==> src/rtl/rx_word_assembler_if.sv <==
// Byte-in / word-out bundle between the UART receiver, the word assembler and the debug unit.
// Signal prefixes follow the assembler's view: i_ = into the assembler, o_ = out of it.
interface rx_word_assembler_if #(
   parameter int WORD_WIDTH = 32,
   parameter int RX_WIDTH   = 8
);
   localparam int CNT_W = $clog2(WORD_WIDTH / RX_WIDTH) + 1;

   logic                  i_rx_done;
   logic [RX_WIDTH-1:0]   i_rx_data;
   logic                  i_clear;
   logic                  i_word_ack;
   logic [WORD_WIDTH-1:0] o_word;
   logic                  o_word_valid;
   logic [CNT_W-1:0]      o_byte_count;
   logic                  o_overrun;

   modport master (
      output i_rx_done, i_rx_data, i_clear, i_word_ack,
      input  o_word, o_word_valid, o_byte_count, o_overrun
   );

   modport slave (
      input  i_rx_done, i_rx_data, i_clear, i_word_ack,
      output o_word, o_word_valid, o_byte_count, o_overrun
   );
endinterface

==> src/rtl/rx_word_assembler.sv <==
// Packs UART bytes little-endian into words and hands each finished word to the debug unit
// over a valid/ack handshake; bytes arriving while a finished word is unacked are dropped.
module rx_word_assembler #(
   parameter int  WORD_WIDTH     = 32,
   parameter int  RX_WIDTH       = 8,
   localparam int BYTES_PER_WORD = WORD_WIDTH / RX_WIDTH,
   localparam int CNT_W          = $clog2(BYTES_PER_WORD) + 1
) (
   input  logic           i_clk,
   input  logic           i_reset,
   rx_word_assembler_if.slave bus
);
   typedef enum logic {
      S_COLLECT = 1'b0,
      S_FULL    = 1'b1
   } state_t;

   state_t                r_state;
   logic [WORD_WIDTH-1:0] r_word;
   logic                  r_word_valid;
   logic [CNT_W-1:0]      r_byte_count;
   logic                  r_overrun;

   logic [WORD_WIDTH-1:0] w_word_insert;
   logic [WORD_WIDTH-1:0] w_word_restart;
   logic                  w_last_byte;

   // Lane gi takes the incoming byte when it is the next one to fill; on a
   // retire-and-restart only lane 0 carries data so stale lanes come up zero.
   genvar gi;
   generate
      for (gi = 0; gi < BYTES_PER_WORD; gi++) begin : g_lane
         logic w_lane_hit;
         assign w_lane_hit = (r_byte_count == CNT_W'(gi));
         assign w_word_insert[gi*RX_WIDTH +: RX_WIDTH] =
            w_lane_hit ? bus.i_rx_data : r_word[gi*RX_WIDTH +: RX_WIDTH];
         if (gi == 0) begin : g_first
            assign w_word_restart[gi*RX_WIDTH +: RX_WIDTH] = bus.i_rx_data;
         end else begin : g_rest
            assign w_word_restart[gi*RX_WIDTH +: RX_WIDTH] = '0;
         end
      end
   endgenerate

   assign w_last_byte = (r_byte_count == CNT_W'(BYTES_PER_WORD - 1));

   always_ff @(posedge i_clk or posedge i_reset) begin
      if (i_reset) begin
         r_state      <= S_COLLECT;
         r_word       <= '0;
         r_word_valid <= 1'b0;
         r_byte_count <= '0;
         r_overrun    <= 1'b0;
      end else if (bus.i_clear) begin
         r_state      <= S_COLLECT;
         r_word       <= '0;
         r_word_valid <= 1'b0;
         r_byte_count <= '0;
         r_overrun    <= 1'b0;
      end else begin
         case (r_state)
            S_COLLECT: begin
               if (bus.i_rx_done) begin
                  r_word       <= w_word_insert;
                  r_byte_count <= r_byte_count + CNT_W'(1);
                  if (w_last_byte) begin
                     r_state      <= S_FULL;
                     r_word_valid <= 1'b1;
                  end
               end
            end
            S_FULL: begin
               if (bus.i_word_ack) begin
                  r_state      <= S_COLLECT;
                  r_word_valid <= 1'b0;
                  // A byte coinciding with the ack starts the next word instead of being lost.
                  if (bus.i_rx_done) begin
                     r_word       <= w_word_restart;
                     r_byte_count <= CNT_W'(1);
                  end else begin
                     r_word       <= '0;
                     r_byte_count <= '0;
                  end
               end else if (bus.i_rx_done) begin
                  r_overrun <= 1'b1;
               end
            end
            default: begin
               r_state <= S_COLLECT;
            end
         endcase
      end
   end

   assign bus.o_word       = r_word;
   assign bus.o_word_valid = r_word_valid;
   assign bus.o_byte_count = r_byte_count;
   assign bus.o_overrun    = r_overrun;
endmodule

==> src/flat_wrapper.sv <==
// flat-port wrapper written by rule: the top's interface ports become plain ports
module rx_word_assembler_flat 
#(
   parameter int  WORD_WIDTH     = 32,
   parameter int  RX_WIDTH       = 8,
   localparam int BYTES_PER_WORD = WORD_WIDTH / RX_WIDTH,
   localparam int CNT_W          = $clog2(BYTES_PER_WORD) + 1
)
  (i_clk, i_reset, bus_i_rx_done, bus_i_rx_data, bus_i_clear, bus_i_word_ack, bus_o_word, bus_o_word_valid, bus_o_byte_count, bus_o_overrun);
  rx_word_assembler_if #(.WORD_WIDTH(WORD_WIDTH), .RX_WIDTH(RX_WIDTH)) bus_i ();
  input  logic i_clk;
  input  logic i_reset;
  input wire logic [$bits(bus_i.i_rx_done)-1:0] bus_i_rx_done;
  input wire logic [$bits(bus_i.i_rx_data)-1:0] bus_i_rx_data;
  input wire logic [$bits(bus_i.i_clear)-1:0] bus_i_clear;
  input wire logic [$bits(bus_i.i_word_ack)-1:0] bus_i_word_ack;
  output wire logic [$bits(bus_i.o_word)-1:0] bus_o_word;
  output wire logic [$bits(bus_i.o_word_valid)-1:0] bus_o_word_valid;
  output wire logic [$bits(bus_i.o_byte_count)-1:0] bus_o_byte_count;
  output wire logic [$bits(bus_i.o_overrun)-1:0] bus_o_overrun;
  assign bus_i.i_rx_done = bus_i_rx_done;
  assign bus_i.i_rx_data = bus_i_rx_data;
  assign bus_i.i_clear = bus_i_clear;
  assign bus_i.i_word_ack = bus_i_word_ack;
  assign bus_o_word = bus_i.o_word;
  assign bus_o_word_valid = bus_i.o_word_valid;
  assign bus_o_byte_count = bus_i.o_byte_count;
  assign bus_o_overrun = bus_i.o_overrun;
  rx_word_assembler #(.WORD_WIDTH(WORD_WIDTH), .RX_WIDTH(RX_WIDTH)) u_core (.i_clk(i_clk), .i_reset(i_reset), .bus(bus_i));
endmodule
==> config.mk <==
export PLATFORM = asap7
export DESIGN_NAME = rx_word_assembler_flat
export DESIGN_NICKNAME = d
export VERILOG_FILES = /design/src/rtl/rx_word_assembler_if.sv /design/src/rtl/rx_word_assembler.sv /design/src/flat_wrapper.sv
export SDC_FILE = /design/constraint.sdc
export NUM_CORES = 1
export LEC_CHECK = 0
export BUFFER_PORTS_ARGS = -buffer_cell BUFx2_ASAP7_75t_R
export CAP_MARGIN = 20
export CELL_PAD_IN_SITES_DETAIL_PLACEMENT = 2
export CELL_PAD_IN_SITES_GLOBAL_PLACEMENT = 2
export CORE_ASPECT_RATIO = 0.6
export CORE_MARGIN = 1
export CORE_UTILIZATION = 38
export CORNER = TC
export DETAILED_ROUTE_END_ITERATION = 6
export PLACE_DENSITY_LB_ADDON = 0.1
export SYNTH_ARGS = -nofsm -noshare
export SYNTH_HDL_FRONTEND = slang
export SYNTH_SLANG_ARGS = --single-unit
export TNS_END_PERCENT = 1
==> constraint.sdc <==
# times in ps, capacitances in fF
create_clock -name i_clk -period 590 [get_ports i_clk]
set_input_delay 29.5 -clock i_clk [delete_from_list [all_inputs] [get_ports i_clk]]
set_output_delay 29.5 -clock i_clk [all_outputs]
set_load 2 [all_outputs]
Yosys cells after proc, flatten, opt, wreduce, memory -nomap -nowiden
Index checks and enable logic that the tools add are counted.
{"block": "totals", "regBits": 38, "output_inout_bits": 37, "word_cells": 57}
{"block": "classes", "n_addsub": 1, "eq_ne": 10, "n_mux": 28, "bitwise_logic": 1, "n_reduce_logical": 9}
{"cell": "32-bit 2-to-1 mux", "n": 3}
{"cell": "32-bit one-hot mux with 2 select lines", "n": 1}
{"cell": "8-bit 2-to-1 mux", "n": 5}
{"cell": "3-bit AND reduction", "n": 5}
{"cell": "1-bit 2-to-1 mux", "n": 13}
{"cell": "3-bit by 2-bit inequality test with 1-bit output, second input constant", "n": 4}
{"cell": "3-bit 2-to-1 mux", "n": 3}
{"cell": "3-bit by 2-bit equality test with 1-bit output, second input constant", "n": 2}
{"cell": "3-bit inequality test, second input constant", "n": 2}
{"cell": "3-bit one-hot mux with 2 select lines", "n": 1}
{"cell": "1-bit one-hot mux with 2 select lines", "n": 2}
{"cell": "2-bit nonzero test", "n": 2}
{"cell": "3-bit by 1-bit adder with 3-bit output, second input constant", "n": 1}
{"cell": "3-bit by 1-bit equality test with 1-bit output, second input constant", "n": 1}
{"cell": "3-bit logical NOT", "n": 1}
{"cell": "2-bit inequality test, second input constant", "n": 1}
{"cell": "2-bit AND reduction", "n": 1}
{"cell": "1-bit inverter", "n": 1}

Longest topological paths before layout
Gate-level depths: netlist of run 1.
{"block": "logic_depth", "depth_word": 5, "mapped_depth": 6, "depth_no_buf": 4}

Least setup slack after synthesis of run 1
OpenSTA, ideal clock, no wires.
{"block": "synth_timing", "path_type": "register -> register", "from": "register u_core.r_state", "to": "register u_core.r_word[10], in the netlist u_core.bus.o_word[10]", "setup_ps": 20.9, "t_arrival_ps": 219.9, "path_slack_ps": 349.2, "stages_incl_launch_ff": 6, "n_path_buf": 1, "synth_period_minus_slack_ps": 240.8, "path_cell_list": "DFFASRHQNx1 > BUFx6f > AND3x2 > AOI211x1 > OR2x2 > AO32x2"}
{"block": "synth_via", "elab_chain_len": 3, "word_cells_on_any_way": 7, "cone_classes": "3 x eq/ne; 2 x mux; 1 x bitwise; 1 x reduce/logical"}
{"element": "from (decl)", "line": "rx_word_assembler.sv:18", "text": "state_t r_state;"}
{"element": "from (signal assigned)", "line": "rx_word_assembler.sv:49", "text": "r_state <= S_COLLECT;"}
{"element": "from (signal assigned)", "line": "rx_word_assembler.sv:55", "text": "r_state <= S_COLLECT;"}
{"element": "from (signal assigned)", "line": "rx_word_assembler.sv:67", "text": "r_state <= S_FULL;"}
{"element": "1-bit inverter", "line": "rx_word_assembler.sv:61", "text": "case (r_state)"}
{"element": "3-bit by 2-bit inequality test with 1-bit output (no line), or another cell as far along"}
{"element": "3-bit AND reduction (no line) / 32-bit 2-to-1 mux (equally long branches)"}
{"element": "to (signal assigned)", "line": "rx_word_assembler.sv:64", "text": "r_word <= w_word_insert;"}
{"element": "to (signal assigned)", "line": "rx_word_assembler.sv:78", "text": "r_word <= w_word_restart;"}
{"element": "to (decl)", "line": "rx_word_assembler.sv:19", "text": "logic [WORD_WIDTH-1:0] r_word;"}
Parallel ways exist; a longest one is shown, timed or not.
A chain may end at the register's enable or synchronous reset.

Worst setup path after layout of run 1
{"block": "layout_timing", "from": "register u_core.r_state", "to": "register u_core.r_word[8], in the netlist u_core.bus.o_word[8]"}
The elaborated chain is that of the path after synthesis.

==> flow_summary.yaml, run 1 <==
outcome:
  outcome: "finished, final reports clean"
sta:
  hold_viol: 0
  period_needed_ps: 282
  worst_pin_slew_ps: 137
  final-max-slew-violation-count: 0
  max_slew_margin_pct: 57.3
  grt_setup_unrepaired: "false"
  final.setup_skew_ps: 2.96
  tns_ps: 0
  max_freq_ghz: 3.54
  period_share_pct: 47.8
  setup_violations: 0
placed_design:
  hpwlAfterDp_microns: 485
  globalplace.congestion: 0.506
  io_buffers: 49
  dpl_cell_area_sq_um: 32.2
clocking:
  cts.sinks: 38
  cts_buffers: 5
  clock-root-buffer: "BUFx4"
  ctsHtreeMaxLevel: 2
  clkLatencyLatePin_ps: 56
  cts_buffer_depth: 2
  cts_tree: "built"
  path_clk_slew_ps: 23
  post-cts-setup-buffers: 0
drt:
  drt-m2-wl_microns: 252
  m4_wirelength_microns: 46
  ant_nets: 0
  drtIter0Drc: 102
  num_vias: 1957
  firstDrtPassIters: 4
  vias_per_cell: 6.21
  drc_errors: 0
  wirelength_microns: 627
  wl_per_cell_microns: 1.99
  wl_m3_microns: 302
global_route:
  track_usage_pct: 7.60
  use_m2_pct: 17.4
  gr-max-usage-layer: "M2"
  grt_pass1_wl_mm: 1.02
  first_global_vias: 1985
  grt_max_degree: 39
  gr-total-overflow: 0
  grt_util_m3_pct: 14.8
  grtUsagem4_pct: 2.51
setup_path:
  slowest_stage: "DFFASRHQNx1"
  start_kind: "flop"
  critPathKind: "flop to flop"
  crit_path_end_kind: "flop"
  critical-path-max-stage-delay_ps: 94
  r2r_cells: 4
  arrival_ps: 321
  required_ps: 629
  worst-path-max-fanout: 10
  worst-path-buf-inv: 0
  crit_chain: "AND3x2 > AOI211x1 > OR2x2 > AO32x2"
  worst-path-stages: 4
  critPathTopFamily: "flip-flops"
die:
  core_area_sq_um: 66.1
  die_x_microns: 12.7
  die_h_microns: 8.43
  io_pins: 50
  rows: 23
  die-area_sq_um: 107
  start_util_pct: 39.6
cells_and_area:
  final_nets: 281
  drive_gt1_share_pct: 33.1
  final_cell_mix: "BUFx2, INVx1, DFFASRHQNx1, TIEHIx1, OAI21x1"
  synthToLayoutAreaGrowth_pct: 29.1
  diodes: 0
  fill_cells: 468
  stdcell_area_sq_um: 33.8
  final_common_cell: "BUFx2"
yosys:
  synthArstFlopShare_pct: 100
  ys_seq_area_share_pct: 55.0
  netlist.area_leader.share_pct: 55.0
  ys_types: 30
  yosysWarnings: 1
  syn_inst: 172
  synth_flop_cell: "DFFASRHQNx1"
  synth_area_leader_cell: "DFFASRHQNx1"
  postSynthAreaPerCell_sq_um: 0.152
  synthTopCellsByArea: "DFFASRHQNx1, INVx1, OAI21x1, AO32x2, OAI22x1"
  synthesis.area_sq_um: 26.2
  ys_seq_elements: 38
hold_path:
  hp-class: "primary input to flop"
  holdPathStages: 3
run:
  drv_cap: 0
power:
  vdd_drop_max_mv: 2.10
  p_per_area_nw_per_um2: 4210
  p_leak_uw: 0.0224
-- power by group --
group | total (uW) | switching, uW | internal [uW]
clock | 55.1 | 26.2 | 28.9
combinational | 31.5 | 19.4 | 12.1
sequential | 55.7 | 3.01 | 52.7
-- metrics by stage --
step | power [uW] | hold WS, ps | worst slack, ps | utilization, % | std cells
2_1_floorplan | 78.3 | 35.2 | 349 | - | 209
3_3_place_gp | 87.6 | 56.5 | 316 | 48.8 | 299
3_5_place_dp | 88.0 | 56.8 | 313 | 48.8 | 299
4_1_cts | 143 | 0.246 | 309 | 51.0 | 314
5_1_grt | 148 | 1.62 | 297 | 51.1 | 315
6_report | 142 | 3.54 | 308 | 51.1 | 315
-- metal layers --
layer  share of wire (%)  vias up
M2                    40     1078
M4                   7.3       36
M3                    48      112
M5                   4.0        0
M1                     -      731
M6                     0        0
M7                     0        -
-- kinds of logic after synthesis --
kind of cell / Yosys count / share of synthesized area, %
simple gates: 34 / 12.8
other cells: 1 / 0.167
compound gates: 44 / 21.4
buf+inv: 55 / 10.6
flops: 38 / 55.0
-- Yosys cell counts (4+ instances only) --
| master | count |
|---|---|
| AO22x1 | 7 |
| AO32x2 | 8 |
| DFFASRHQNx1 | 38 |
| INVx1 | 46 |
| NAND2x1 | 6 |
| NOR2x1 | 4 |
| OAI21x1 | 12 |
| OAI22x1 | 7 |
| OR5x1 | 8 |
-- state kept, by name, summed over array words and instances (netlist names) --
signal / flops
u_core.bus.o_byte_count: 3
u_core.r_state: 1
u_core.bus.o_word: 32
u_core.bus.o_overrun: 1
u_core.bus.o_word_valid: 1
-- final cells by class --
cell class              instances  area, sq um  area share (%)
flip-flops and latches         38         14.4            42.6
multi-input cells              78         8.95            26.5
repair buffers                 58         4.24            12.6
inverters                      49         2.20            6.52
tie cells                      38         1.66            4.92
well taps                      46         1.34            3.97
clock buffers                   7        0.889            2.63
clock inverters                 1       0.0875           0.259
-- what timing repair did --
item	in CTS	in global routing
gates resized for setup	0	0
endpoints found under the hold margin	14	1
hold buffers	7	1
-- worst register-to-register path: stages (launching register included) --
cell and delay [ps]:
DFFASRHQNx1 94, AND3x2 36, AOI211x1 52, OR2x2 49, AO32x2 34
-- final timing paths --
kind / start / to / slack [ps]
min reg2reg: u_core.bus.o_word[30] / u_core.bus.o_word[30] / 56
max: u_core.r_state / u_core.bus.o_word[8] / 308
max reg2reg: u_core.r_state / u_core.bus.o_word[8] / 308
max in group asynchronous: i_reset / u_core.bus.o_byte_count[2] / 549
min in group asynchronous: i_reset / u_core.bus.o_word[23] / 9
min: bus_i_word_ack / u_core.bus.o_byte_count[0] / 4
No activity file was read; power rests on OpenSTA's default activity.
==> run 2: changes to the inputs <==
--- a/config.mk
+++ b/config.mk
@@ -11,7 +11,7 @@
 export CELL_PAD_IN_SITES_GLOBAL_PLACEMENT = 2
 export CORE_ASPECT_RATIO = 0.6
 export CORE_MARGIN = 1
-export CORE_UTILIZATION = 38
+export CORE_UTILIZATION = 35
 export CORNER = TC
 export DETAILED_ROUTE_END_ITERATION = 6
 export PLACE_DENSITY_LB_ADDON = 0.1
==> constraint.sdc (replaced) <==
# times in ps, capacitances in fF
create_clock -name i_clk -period 280 [get_ports i_clk]
set_input_delay 14 -clock i_clk [delete_from_list [all_inputs] [get_ports i_clk]]
set_output_delay 14 -clock i_clk [all_outputs]
set_load 2 [all_outputs]
==> flow_summary.yaml, run 2 (synthesis gave the netlist of run 1 again) <==
sta:
  tns_ps: 0
  grt_setup_unrepaired: "false"
  period_share_pct: 89.6
  hold_slack_ps: 1.07
  max_slew_margin_pct: 62.7
  max_freq_ghz: 3.99
  hold_viol: 0
  setup_violations: 0
  final.setup_skew_ps: 2.67
  period_needed_ps: 251
  final-max-slew-violation-count: 0
  worst_pin_slew_ps: 119
global_route:
  track_usage_pct: 6.76
  grt_pass1_wl_microns: 981
  gr-total-overflow: 0
  grt_max_degree: 39
  first_global_vias: 1938
drt:
  vias_per_cell: 6.25
  m4_wirelength_microns: 44
  wl_m3_microns: 275
  num_vias: 2074
  ant_nets: 0
  wl_per_cell_microns: 1.87
  drtIter0Drc: 40
  firstDrtPassIters: 3
  drc_errors: 0
  top_layer: "M5"
  drt-m2-wl_microns: 273
  wirelength_microns: 621
die:
  die_h_microns: 8.70
  start_util_pct: 36.3
  die_x_microns: 13.2
  io_pins: 50
  core_area_sq_um: 72.1
  die-area_sq_um: 114
  rows: 24
setup_path:
  worst-path-max-fanout: 9
  arrival_ps: 288
  crit_chain: "BUFx3 > OA211x2 > OR5x1 > OAI21x1"
  required_ps: 317
  start_kind: "flop"
  slowest_stage: "DFFASRHQNx1"
  crit_path_end_kind: "flop"
  critPathKind: "flop to flop"
  critical-path-max-stage-delay_ps: 79
cells_and_area:
  diodes: 0
  final_nets: 297
  fin_cells: 332
  final_core_util_pct: 48.4
  final_common_cell: "BUFx2"
  stdcell_area_sq_um: 34.9
  fill_cells: 504
  final_cell_mix: "BUFx2, INVx1, DFFASRHQNx1, TIEHIx1, OAI21x1"
  drive_gt1_share_pct: 36.6
  largest_register_ffs: 32
  synthToLayoutAreaGrowth_pct: 33.2
clocking:
  path_clk_slew_ps: 22
  cts_buffers: 5
  post-cts-setup-buffers: 0
  ctsHtreeMaxLevel: 2
  cts_buffer_depth: 2
  clkLatencyLatePin_ps: 55
  clock-root-buffer: "BUFx4"
  cts.sinks: 38
  cts_tree: "built"
power:
  combPwrFrac_pct: 24.7
  p_int_uw: 185
  p_leak_uw: 0.0237
  switchingPower_uw: 98.8
  p_per_area_nw_per_um2: 8150
  vdd_drop_max_mv: 2.78
  power.share.sequential_pct: 41.3
  sw_frac_of_total_pct: 34.8
  p_clk_share_pct: 34.0
hold_path:
  hp-class: "primary input to flop"
placed_design:
  io_buffers: 49
  globalplace.congestion: 0.488
  dpl_cell_area_sq_um: 32.7
  hpwlAfterDp_microns: 479
  dp.cells: 306
outcome:
  outcome: "finished, final reports clean"
run:
  drv_cap: 0
run 2: repair_timing:
action                                  in CTS  in global routing
gates resized for setup                      0                  0
hold endpoints to repair                    52                  1
endpoints found under the setup margin       0                  0
hold buffers                                18                  1
run 2: worst paths after layout:
path | start | end | slack [ps] | cells past startpoint
max reg2reg | u_core.r_state | u_core.bus.o_word[1] | 29 | 4
min | bus_i_rx_data[2] | u_core.bus.o_word[26] | 1 | 4
max in group asynchronous | i_reset | u_core.bus.o_word[5] | 233 | 4
min in group asynchronous | i_reset | u_core.bus.o_word[16] | 10 | 4
max | u_core.r_state | u_core.bus.o_word[1] | 29 | 4
min reg2reg | u_core.bus.o_word[30] | u_core.bus.o_word[30] | 56 | 1
run 2: metal layers:
layer | up-vias | track usage, %
M1 | 762 | -
M2 | 1171 | 17.0
M3 | 107 | 11.7
M4 | 34 | 2.43
M5 | 0 | 2.22
M6 | 0 | 0
M7 | - | 0
run 2: worst max-delay path: cells and delay by family, from the launching register on:
kind                   cells  cell delay [ps]
buffers and inverters      1               35
flip-flops                 1               79
AO/OA/AOI/OAI              2               62
AND/OR/NAND/NOR            1               55
run 2: stage by stage:
| step | power [uW] | setup WS [ps] |
|---|---|---|
| after floorplan | 165 | 39.2 |
| after global placement | 186 | 27.2 |
| after detailed placement | 187 | 25.4 |
| after CTS | 287 | 30.2 |
| after global routing | 295 | 23.9 |
| final | 284 | 29.2 |
run 2: layout make-up:
cell class	count	area, sq um	share of cell area (%)
tie cells	38	1.66	4.77
well taps	48	1.40	4.02
multi-input cells	78	8.95	25.7
repair buffers	74	5.48	15.7
clock inverters	1	0.0729	0.209
clock buffers	6	0.685	1.97
inverters	49	2.20	6.32
flip-flops and latches	38	14.4	41.3
run 2: power by group through the flow:
stage               combinational [uW]  clock (uW)  sequential [uW]
floorplan                         45.5           0              120
global placement                  65.8           0              120
detailed placement                66.2           0              121
CTS                               70.6        98.9              117
global route                      74.5         102              118
finish                            70.2        96.5              117
==> run 3: changes to the inputs <==
==> constraint.sdc (replaced) <==
# times in ps, capacitances in fF
create_clock -name i_clk -period 260 [get_ports i_clk]
set_input_delay 13 -clock i_clk [delete_from_list [all_inputs] [get_ports i_clk]]
set_output_delay 13 -clock i_clk [all_outputs]
set_load 2 [all_outputs]
==> flow_summary.yaml, run 3 (synthesis gave the netlist of run 1 again) <==
drt:
  firstDrtPassIters: 4
  ant_nets: 0
  vias_per_cell: 6.13
  wirelength_microns: 649
  wl_per_cell_microns: 1.93
  drtIter0Drc: 64
  num_vias: 2061
  drc_errors: 0
placed_design:
  globalplace.congestion: 0.489
  dp.cells: 306
  io_buffers: 49
  hpwlAfterDp_microns: 469
outcome:
  outcome: "finished, final reports clean"
cells_and_area:
  multi_input_area_sq_um: 8.95
  final_core_util_pct: 48.9
  final_common_cell: "BUFx2"
  final_nets: 301
  fin_cells: 336
  fill_cells: 520
  synthToLayoutAreaGrowth_pct: 34.8
  seqCellArea_sq_um: 14.4
  diodes: 0
  final_cell_mix: "BUFx2, INVx1, DFFASRHQNx1, TIEHIx1, OAI21x1"
  drive_gt1_share_pct: 37.5
  largest_register_ffs: 32
clocking:
  path_clk_slew_ps: 21
  post-cts-setup-buffers: 0
  cts_tree: "built"
  clkLatencyLatePin_ps: 55
  cts.repair.resized: 0
  clock-root-buffer: "BUFx4"
  cts_buffer_depth: 2
  cts.sinks: 38
  cts_buffers: 5
  ctsHtreeMaxLevel: 2
  cts.hold.buffers_added: 21
setup_path:
  start_kind: "flop"
  worst-path-stages: 6
  required_ps: 298
  arrival_ps: 284
  critPathKind: "flop to flop"
  worst-path-buf-inv: 3
  slowest_stage: "DFFASRHQNx1"
  worst-path-max-fanout: 9
  r2r_cells: 6
  critical-path-max-stage-delay_ps: 73
  critPathTopFamily: "flip-flops"
  crit_chain: "BUFx6f > INVx2 > AOI211x1 > BUFx3 > OR5x1 > OAI21x1"
  crit_path_end_kind: "flop"
hold_path:
  holdPathStages: 4
  hp-class: "primary input to flop"
power:
  vdd_drop_max_mv: 3.05
  p_leak_uw: 0.0243
  p_per_area_nw_per_um2: 8770
  p_total_uw: 309
die:
  start_util_pct: 36.3
  die_x_microns: 13.2
  die_h_microns: 8.70
  io_pins: 50
  core_area_sq_um: 72.1
  die-area_sq_um: 114
  rows: 24
sta:
  grt_setup_unrepaired: "false"
  period_share_pct: 94.7
  max_slew_margin_pct: 63.8
  final-max-slew-violation-count: 0
  tns_ps: 0
  period_needed_ps: 246
  max_freq_ghz: 4.06
  final.setup_skew_ps: 3.08
  worst_pin_slew_ps: 116
  setup_violations: 0
  hold_viol: 0
global_route:
  track_usage_pct: 7.12
  first_global_vias: 1979
  grt_pass1_wl_mm: 1.02
  grt_max_degree: 39
  gr-total-overflow: 0
run:
  drv_cap: 0
run 3: metrics by stage:
step | setup WS [ps] | cell area, sq um | hold slack, ps
floorplan | 19.2 | 27.8 | 18.7
global placement | 14.0 | 32.8 | 42.0
detailed placement | 8.71 | 32.8 | 42.2
CTS | 12.7 | 35.1 | 0.382
global route | 6.96 | 35.3 | 0.766
finish | 13.8 | 35.3 | 0.735
run 3: layout make-up:
cell class                      count  area share [%]
Clock buffer                        6            1.94
Clock inverter                      1           0.207
Inverter                           49            6.24
Multi-Input combinational cell     78            25.4
Sequential cell                    38            40.8
Tap cell                           48            3.97
Tie cell                           38            4.71
Timing Repair Buffer               78            16.7
run 3: routing by layer:
| metal | global-route usage, % | vias up | routed length, microns |
|---|---|---|---|
| M1 | - | 770 | - |
| M2 | 17.3 | 1145 | 274 |
| M3 | 12.5 | 110 | 298 |
| M4 | 2.43 | 36 | 50 |
| M5 | 2.88 | 0 | 26 |
| M6 | 0 | 0 | 0 |
| M7 | 0 | - | 0 |
run 3: where the power goes:
group / total, uW / internal [uW] / leakage [uW] / switching [uW]
clock network: 106 / 49.3 / 0.000912 / 56.4
registers: 126 / 120 / 0.00561 / 6.64
logic: 77.1 / 31.4 / 0.0178 / 45.7
total: 309 / 200 / 0.0243 / 109
run 3: final timing paths:
kind / startpoint / to / slack, ps
max: u_core.r_state / u_core.bus.o_word[1] / 14
min: bus_i_rx_data[5] / u_core.bus.o_word[29] / 0.7
max reg2reg: u_core.r_state / u_core.bus.o_word[1] / 14
min reg2reg: u_core.bus.o_word[30] / u_core.bus.o_word[30] / 56
max in group asynchronous: i_reset / u_core.bus.o_overrun / 217
min in group asynchronous: i_reset / u_core.bus.o_word[16] / 11
run 3: worst reg2reg max path: stages, from the launching register on:
cell         delay (ps)
DFFASRHQNx1          73
BUFx6f               30
INVx2                11
AOI211x1             20
BUFx3                32
OR5x1                52
OAI21x1              10
